`config.mk`:
```
export PLATFORM = asap7
export DESIGN_NAME = imem_loader
export DESIGN_NICKNAME = d
export VERILOG_FILES = /design/src/rtl/imem_loader.sv
export SDC_FILE = /design/constraint.sdc
export NUM_CORES = 1
export LEC_CHECK = 0
export BUFFER_PORTS_ARGS = -buffer_cell BUFx2_ASAP7_75t_R
export CAP_MARGIN = 10
export CORE_ASPECT_RATIO = 0.75
export CORE_UTILIZATION = 50
export CORNER = BC
export CTS_CLUSTER_SIZE = 24
export DETAILED_ROUTE_END_ITERATION = 8
export GPL_ROUTABILITY_DRIVEN = 1
export PLACE_DENSITY_LB_ADDON = 0.08
export REMOVE_ABC_BUFFERS = 1
export SYNTH_ARGS = -nofsm -noshare
export SYNTH_HDL_FRONTEND = slang
export SYNTH_SLANG_ARGS = --single-unit
export TNS_END_PERCENT = 20
```
`constraint.sdc`:
```
# times in ps, capacitances in fF
create_clock -name clk -period 520 [get_ports clk]
set_clock_uncertainty 15 [all_clocks]
set_input_delay 26 -clock clk [delete_from_list [all_inputs] [get_ports clk]]
set_output_delay 26 -clock clk [all_outputs]
set_load 1 [all_outputs]
```
`src/rtl/imem_loader.sv`:
```
// Serial instruction-memory loader: count byte, N big-endian 16-bit words, XOR checksum byte.
// Holds the CPU until a session ends in DONE; words already written are never rolled back.
module imem_loader #(
  parameter int DEPTH  = 64,
  parameter int ADDR_W = 8
) (
  input  logic              clk,
  input  logic              reset,
  input  logic              start,
  input  logic              in_valid,
  input  logic [7:0]        in_data,
  output logic              in_ready,
  output logic              mem_we,
  output logic [ADDR_W-1:0] mem_adr,
  output logic [15:0]       mem_wdata,
  output logic              cpu_hold,
  output logic              busy,
  output logic              done,
  output logic              err
);

  localparam int IW = $clog2(DEPTH + 1);

  typedef enum logic [2:0] {
    S_IDLE, S_LEN, S_HI, S_LO, S_WRITE, S_CHK, S_DONE, S_ERR
  } state_t;

  state_t            r_state;
  state_t            w_next;
  logic [IW-1:0]     r_idx;
  logic [IW-1:0]     r_len;
  logic [IW-1:0]     w_idx_inc;
  logic [7:0]        r_csum;
  logic [15:0]       r_wdata;
  logic [ADDR_W-1:0] r_adr;
  logic              w_acc;
  logic              w_start;
  logic              w_len_bad;

  assign w_acc     = in_valid & in_ready;
  assign w_start   = start & ((r_state == S_IDLE) | (r_state == S_DONE) | (r_state == S_ERR));
  assign w_len_bad = (in_data == 8'd0) || (32'(in_data) > DEPTH);
  assign w_idx_inc = r_idx + IW'(1);

  always_ff @(posedge clk) begin
    if (reset) r_state <= S_IDLE;
    else       r_state <= w_next;
  end

  always_comb begin
    w_next = r_state;
    case (r_state)
      S_IDLE, S_DONE, S_ERR: if (w_start) w_next = S_LEN;
      S_LEN:   if (w_acc) w_next = w_len_bad ? S_ERR : S_HI;
      S_HI:    if (w_acc) w_next = S_LO;
      S_LO:    if (w_acc) w_next = S_WRITE;
      S_WRITE: w_next = (w_idx_inc == r_len) ? S_CHK : S_HI;
      S_CHK:   if (w_acc) w_next = (in_data == r_csum) ? S_DONE : S_ERR;
      default: w_next = S_IDLE;
    endcase
  end

  always_comb begin
    in_ready = 1'b0;
    mem_we   = 1'b0;
    busy     = 1'b0;
    done     = 1'b0;
    err      = 1'b0;
    cpu_hold = 1'b1;
    case (r_state)
      S_LEN, S_HI, S_LO, S_CHK: begin
        in_ready = 1'b1;
        busy     = 1'b1;
      end
      S_WRITE: begin
        mem_we = 1'b1;
        busy   = 1'b1;
      end
      S_DONE: begin
        done     = 1'b1;
        cpu_hold = 1'b0;
      end
      S_ERR:   err = 1'b1;
      default: ;
    endcase
  end

  // Address is captured with the low byte so it stays stable through and after the write.
  always_ff @(posedge clk) begin
    if (reset) begin
      r_idx   <= '0;
      r_len   <= '0;
      r_csum  <= '0;
      r_wdata <= '0;
      r_adr   <= '0;
    end else begin
      if (w_start) begin
        r_idx  <= '0;
        r_csum <= '0;
      end
      if (r_state == S_LEN && w_acc && !w_len_bad) r_len <= IW'(in_data);
      if (r_state == S_HI && w_acc) begin
        r_wdata[15:8] <= in_data;
        r_csum        <= r_csum ^ in_data;
      end
      if (r_state == S_LO && w_acc) begin
        r_wdata[7:0] <= in_data;
        r_csum       <= r_csum ^ in_data;
        r_adr        <= ADDR_W'(r_idx);
      end
      if (r_state == S_WRITE) r_idx <= w_idx_inc;
    end
  end

  assign mem_adr   = r_adr;
  assign mem_wdata = r_wdata;

endmodule
```
==> results of run 1 <==
through the flow:
step / util, % / power [mW] / cell area (µm²)
6_report: 58.15 / 0.3461 / 42.81
2_1_floorplan: - / 0.2566 / 36.86
3_3_place_gp: 56.17 / 0.2800 / 41.35
3_5_place_dp: 56.17 / 0.2803 / 41.35
5_1_grt: 58.15 / 0.3574 / 42.81
4_1_cts: 58.15 / 0.3470 / 42.81
final timing paths:
check	to	slack (ps)	cells past startpoint
setup / recovery	mem_we	243	4
hold / removal	r_state[1]	4	4
setup reg to reg	mem_adr[0]	248	4
hold reg to reg	mem_adr[3]	38	2
worst max-delay path: cells and delay by family, from the launching register on:
family	cells	cell delay, ps
buf+inv	3	60
simple gates	1	40
flops	1	87
synth_stat cells (2+ instances only):
master    count  share of area, %
AO31x2        2               1.2
BUFx3         3              0.68
BUFx2        16               3.0
AO21x1        8               1.8
OR4x1         6               1.6
AND2x2        5               1.1
OR2x2         8               1.8
DFFHQNx1     48                36
XNOR2x2      16               6.6
OAI21x1       2              0.60
OR3x1        19               4.3
NOR2x1        6               1.4
OA211x2      32               9.6
INVx1        39               4.4
AOI21x1      14               4.2
OA21x2       16               4.2
AND3x1       11               2.5
NAND2x1      33               7.5
AOI221x1      2               1.1
AND5x1        2              0.60
BUFx6f        3               1.1
routing by layer:
| metal | vias to the layer above | track usage [%] |
|---|---|---|
| M3 | 116 | 13.09 |
| M5 | 0 | 1.964 |
| M1 | 1097 | - |
| M6 | 0 | 0 |
| M2 | 1476 | 18.76 |
| M7 | - | 0 |
| M4 | 23 | 2.417 |
final cells by class:
cell class | count | area (µm²) | share of cell area, %
Sequential cell | 48 | 14.00 | 32.70
Tie cell | 1 | 0.04374 | 0.1022
Inverter | 41 | 1.837 | 4.292
Multi-Input combinational cell | 193 | 20.98 | 49.01
Timing Repair Buffer | 51 | 3.718 | 8.685
Tap cell | 54 | 1.575 | 3.678
Clock inverter | 2 | 0.1750 | 0.4087
Clock buffer | 6 | 0.4811 | 1.124
sequential cells by signal, indices dropped and copies added, names as in the netlist:
name / flops
r_idx: 7
r_len: 7
mem_adr: 7
mem_wdata: 16
r_csum: 8
r_state: 3
logic make-up (layout without fill, tap and decap cells):
logic type	count (synthesis)	in the layout	synth area share, %
flip-flops	48	48	36.14
buffers and inverters	63	100	9.563
other	1	1	0.1130
AO/OA/AOI/OAI	80	80	24.32
AND/OR/NAND/NOR	95	95	22.36
XOR/XNOR	18	18	7.492
repair_timing:
item / CTS / global route
hold endpoints to repair: 36 / 0
hold buffers: 11 / 0
setup endpoints to repair: 0 / 0
power groups by stage:
stage	sequential [mW]	clock (mW)	combinational, mW
final	0.174	0.0694	0.102
after global routing	0.176	0.0741	0.108
after CTS	0.174	0.0700	0.103
after detailed placement	0.180	0	0.100
after global placement	0.180	0	0.100
after floorplan	0.178	0	0.0787
==> metrics, run 1 <==
Hold Crit Start=in_valid; Reg power frac=roughly half; CTS sink count=48; dominant synthesized flop cell=DFFHQNx1; final wirelength=just under 700 µm; status=finished clean; VDD IR max=2.388 mV; Setup Crit Path Kind=register to output pin; most common cell after layout, fill and taps aside=BUFx2; Placed Cells incl. Taps=between 300 and 400; largest net degree at the start of global routing=between 40 and 50; clock power share=~20%; top layer in use=M5; number of port buffers=40; # DRC=0; first-pass GRT wire length=1.129 mm; Bufs on Longest Clock Path=2; Comb pwr share=slightly below 30%; synthesized cell area=38.72 µm²; total gr overflow=0; Iter 0 DRT Violations=between 60 and 70; register area share after synthesis=a little over a third; antenna viol nets, final=0; clock root cell=BUFx2; CTS buffer count=5; share of cells above drive strength 1=between 40 and 50%; Starting Density=between 50% and 60%; routed wl M4=roughly 55 µm; Slowest cell on crit path=DFFHQNx1; max incr delay on CP=87 ps; pre-CTS setup slack=between 200 and 300 ps; worst-path cell chain=INVx2, OR3x2, INVx3, BUFx2; core footprint=73.61 µm²; Via-to-Cell Ratio=between 6 and 7; GPL Wtd Cong=0.5187; Die Wd=12.16 µm; dpl hpwl=approximately 480 µm; number of global-route vias before repair=2,467; CP Capture Type=output pin; Switching Fraction=between 30% and 40%; CTS clk-pin slew, worst paths=about 34 ps; post-synthesis async set-or-reset flop share=0%; Min-Delay Path Class=input port to register; M3 wire len=295 µm; fillers=420; nets@finish=around 350; Slew Limit Fails=0; io pins=42; post-synth cell types=35; WL/cell=between 1.5 and 2 µm; Reg-to-Reg Start=r_state[2]; area grow syn2layout=10.54%; max-cap check violation count=0; CP required=approximately 480 ps; die area=roughly 120 µm²; final setup violation count=0; FF+latch count, synth=48; CTS tree=built; DR pass1 iterations=4; Net Sw Power=between 0.1 and 0.15 mW; PwrDens=8086 mW/mm²; setup total negative slack=0 ps; startpoint type of the worst setup path=register; final worst path period need=around 280 ps; crit path DAT=around 240 ps; most frequent cells in the layout=BUFx2 (56), DFFHQNx1 (48), INVx1 (39); crit-path max FO=19; Setup Buffers After CTS=0; internal power=roughly 0.23 mW; number of gates resized after cts=0; H-tree Lvls=2; Worst-Margin Slew=174.7 ps; Total Routing Usage GR=approximately 7.4%; CP Launch Point=r_state[1]; worst skew pair latency=42 ps; FP Rows=27; period utilization=a little over half; Syn. warnings=1; FMAX=roughly 3600 MHz; Hold Vio Cnt, Final=0; Final Non-Filler Cells=396; Mapped Avg Cell Area=between 0.1 and 0.15 µm²; unrepaired setup endpoints after global routing=false; diodes inserted=0; worst setup margin=243.1 ps; WHS=4.348 ps; WL M2=318 µm; Post-Synthesis Cells=approximately 300; Worst slew margin=between 40% and 50%; Leakage=~27 nW; Chip Height=between 9 and 10 µm; total number of vias=2,712
Power figures use the tool's default switching activity.
==> run 2, diff against run 1 <==
==> constraint.sdc (replaced) <==
# times in ps, capacitances in fF
create_clock -name clk -period 260 [get_ports clk]
set_clock_uncertainty 15 [all_clocks]
set_input_delay 13 -clock clk [delete_from_list [all_inputs] [get_ports clk]]
set_output_delay 13 -clock clk [all_outputs]
set_load 1 [all_outputs]
==> metrics, run 2 (synthesis results as in run 1) <==
io pins=42; CTS clk-pin slew, worst paths=about 32 ps; Hold Vio Cnt, Final=0; die area=~120 µm²; nets@finish=between 300 and 400; first-pass GRT wire length=between 1 and 1.5 mm; share of cells above drive strength 1=~45%; fin area=~45 µm²; Worst-Margin Slew=about 110 ps; Bufs on Longest Clock Path=2; Total Routing Usage GR=8.137%; Die Wd=around 12 µm; setup total negative slack=0 ps; status=finished clean; H-tree Lvls=2; max reg flops=16; total gr overflow=0; number of global-route vias before repair=approximately 2,600; Starting Density=about 53%; startpoint type of the worst setup path=register; CP required=around 270 ps; most frequent cells in the layout=BUFx2 (67), DFFHQNx1 (48), INVx1 (39); Slew Limit Fails=0; PwrDens=between 15,000 and 20,000 mW/mm²; most common cell after layout, fill and taps aside=BUFx2; FMAX=between 4000 and 5000 MHz; Post-DP Area=41.87 µm²; core footprint=around 74 µm²; pre-CTS setup slack=39.46 ps; worst skew pair latency=slightly above 40 ps; total number of vias=about 2,800; dpl hpwl=roughly 520 µm; max-cap check violation count=0; DR pass1 iterations=4; largest net degree at the start of global routing=30; # DRC=0; Via-to-Cell Ratio=6.896; Worst slew margin=roughly two thirds; diodes inserted=0; CTS buffer count=5; max incr delay on CP=between 60 and 70 ps; Setup Crit Path Kind=register to register; VDD IR max=between 5 and 6 mV; clock root cell=BUFx2; routed wl M4=a little under 70 µm; Min-Delay Path Class=input port to register; worst-path cell chain=OR5x1, OA21x2, OA211x2, AO21x1, AOI221x1; overall power=between 0.7 and 0.8 mW; Setup Buffers After CTS=0; area grow syn2layout=14.95%; Final Non-Filler Cells=~410; WL/cell=~1.8 µm; Placed Cells incl. Taps=around 380; WL M2=345 µm; crit path DAT=about 240 ps; number of port buffers=40; CP Capture Type=register; GPL Wtd Cong=approximately 0.54; unrepaired setup endpoints after global routing=false; Leakage=around 29 nW; Slowest cell on crit path=DFFHQNx1; FP Rows=27; final worst path period need=~230 ps; Chip Height=around 9.6 µm; crit-path max FO=8; period utilization=~88%; antenna viol nets, final=0; final wirelength=around 750 µm; Util after Layout=about three fifths; final setup violation count=0; Iter 0 DRT Violations=between 60 and 70; CTS sink count=48; CTS tree=built; worst setup margin=a little over 30 ps; M3 wire len=between 300 and 400 µm; WHS=3.362 ps
run 2: metal layers:
layer / up-vias / GRT usage, % / share of wire (%)
M1: 1131 / - / -
M2: 1526 / 21.14 / 46
M3: 161 / 14.08 / 42
M4: 23 / 2.417 / 9.0
M5: 0 / 2.038 / 2.5
M6: 0 / 0 / 0
M7: - / 0 / 0
run 2: path summary, 6_finish.rpt:
kind              startpoint    endpoint  slack [ps]  cells past startpoint
hold / removal    in_data[4]   r_csum[4]           3                      5
setup / recovery    r_idx[2]  r_state[1]          31                      5
hold reg to reg     r_idx[6]    r_idx[6]          37                      2
setup reg to reg    r_idx[2]  r_state[1]          31                      5
run 2: report_power, final:
group | total [mW] | internal (mW) | leakage [nW] | switching, mW
clock | 0.195 | 0.104 | 0.902 | 0.0915
sequential | 0.333 | 0.315 | 7.89 | 0.0183
combinational | 0.232 | 0.112 | 20.1 | 0.121
run 2: area by class of cell:
class | count | area, µm²
Clock buffer | 7 | 1.035
Fill cell | 406 | 29.10
Inverter | 41 | 1.837
Multi-Input combinational cell | 193 | 20.98
Sequential cell | 48 | 14.00
Tap cell | 54 | 1.575
Tie cell | 1 | 0.04374
Timing Repair Buffer | 68 | 5.045
run 2: worst max-delay path, delay by kind of cell (launching register included):
family           cells  cell delay [ps]
flip-flops           1               61
AND/OR/NAND/NOR      1               59
AO/OA/AOI/OAI        4               80
run 2: timing repair:
| action | CTS | global route |
|---|---|---|
| resized for setup | 0 | 0 |
| hold endpoints to repair | 39 | 0 |
| hold buffers | 22 | 0 |
==> run 3, diff against run 2 <==
--- a/config.mk
+++ b/config.mk
@@ -13,7 +13,7 @@
 export CTS_CLUSTER_SIZE = 24
 export DETAILED_ROUTE_END_ITERATION = 8
 export GPL_ROUTABILITY_DRIVEN = 1
-export PLACE_DENSITY_LB_ADDON = 0.08
+export PLACE_DENSITY_LB_ADDON = 0.15
 export REMOVE_ABC_BUFFERS = 1
 export SYNTH_ARGS = -nofsm -noshare
 export SYNTH_HDL_FRONTEND = slang
==> metrics, run 3 (synthesis results as in run 1) <==
Iter 0 DRT Violations=between 60 and 70; area grow syn2layout=13.56%; Setup Crit Path Kind=register to register; Worst slew margin=about two thirds; Starting Density=between 50 and 60%; CP required=275 ps; CTS sink count=48; CP Launch Point=r_idx[2]; FMAX=roughly 4400 MHz; CTS buffer count=5; WL/cell=roughly 1.8 µm; VDD IR max=roughly 4.6 mV; final setup violation count=0; Chip Height=slightly below 10 µm; crit path DAT=roughly 240 ps; clock root cell=BUFx2; Util after Layout=59.73%; Min-Delay Path Class=input port to register; first-pass GRT wire length=1.193 mm; critical path depth=5; Setup crit end=r_state[1]; Slew Limit Fails=0; Bufs on Longest Clock Path=2; Buf/Inv on CP=0; core footprint=73.61 µm²; max incr delay on CP=between 60 and 70 ps; startpoint type of the worst setup path=register; number of global-route vias before repair=around 2,500; period utilization=88.33%; area of the multi-input gates=between 20 and 25 µm²; max reg flops=16; WL M2=330 µm; dpl hpwl=a little under 500 µm; H-tree Lvls=2; number of gates resized after cts=0; Slowest cell on crit path=DFFHQNx1; most common cell after layout, fill and taps aside=BUFx2; M3 wire len=approximately 310 µm; Post-DP Area=roughly 42 µm²; # DRC=0; Via-to-Cell Ratio=roughly 6.9; Final Non-Filler Cells=411; final worst path period need=229.7 ps; Die Wd=between 10 and 15 µm; share of cells above drive strength 1=roughly 45%; Worst-Margin Slew=106.9 ps; crit-path max FO=8; PwrDens=between 15,000 and 20,000 mW/mm²; reg2reg path depth=5; Top delay family on crit path=compound AO/OA/AOI/OAI gates; antenna viol nets, final=0; setup total negative slack=0 ps; Hold Vio Cnt, Final=0; Critical R2R Capture=r_state[1]; unrepaired setup endpoints after global routing=false; DR pass1 iterations=3; Placed Cells incl. Taps=around 380; io pins=42; CTS tree=built; nets@finish=368; largest net degree at the start of global routing=34; die area=around 120 µm²; hold path depth=5; max-cap check violation count=0; diodes inserted=0; Reg-to-Reg Start=r_idx[2]; worst-path cell chain=OR5x1, OA21x2, OA211x2, AO21x1, AOI221x1; Storage cell area=14.00 µm²; Leakage=between 20 and 30 nW; final wirelength=approximately 730 µm; Total Routing Usage GR=between 7 and 8%; worst skew pair latency=~43 ps; FP Rows=27; total number of vias=between 2,000 and 3,000; fillers=approximately 420; GPL Wtd Cong=0.5304; most frequent cells in the layout=BUFx2 (66), DFFHQNx1 (48), INVx1 (39); CP Capture Type=register; status=finished clean; top layer in use=M5; fin area=43.97 µm²; CTS clk-pin slew, worst paths=between 30 and 40 ps; r2r setup slk=a little over 30 ps; number of port buffers=40; routed wl M4=72 µm; overall power=roughly 0.70 mW; total gr overflow=0
run 3: cell types whose count changed in the layout (fill, tap and decap cells not counted), sizes merged:
cell | before | now
BUF | 75 | 72
INV | 41 | 43
run 3: how the worst min path moves through the flow:
stage | startpoint | end
3_3_place_gp | reset | r_idx[5]
5_1_grt | in_data[1] | r_csum[1]
3_5_place_dp | reset | r_idx[4]
4_1_cts | in_data[5] | r_csum[5]
6_report | in_data[5] | r_csum[5]
2_1_floorplan | reset | r_idx[1]
run 3: layer usage:
metal	GRT usage [%]	vias up
M7	0	-
M6	0	0
M5	2.186	0
M4	2.281	28
M3	13.61	167
M2	20.79	1503
M1	-	1127
run 3: power by group:
group | total [mW] | leakage (nW) | switching, mW | internal [mW]
sequential | 0.335 | 7.89 | 0.0197 | 0.315
clock | 0.139 | 0.435 | 0.0975 | 0.0416
combinational | 0.228 | 20.0 | 0.118 | 0.110
run 3: final cells by class:
class	count	area share (%)
clock buffers	6	1.094
multi-input cells	193	47.71
inverters	41	4.178
repair buffers	66	11.11
clock inverters	2	0.3979
flip-flops and latches	48	31.83
tie cells	1	0.09947
well taps	54	3.581
run 3: metrics by stage:
step	setup slack, ps	hold WS (ps)
CTS	33.00	0.3964
detailed placement	40.03	18.25
global placement	42.06	17.75
global route	27.11	1.352
finish	30.34	1.897
floorplan	19.53	-7.266
run 3: worst min-delay path: stages:
cell	delay, ps
BUFx2	10
BUFx2	15
OR3x1	13
AOI21x1	6
OA21x2	16
run 3: repair_timing:
action                                 CTS  global route
setup buffers                            0             0
hold buffers                            21             0
endpoints found under the hold margin   39             0
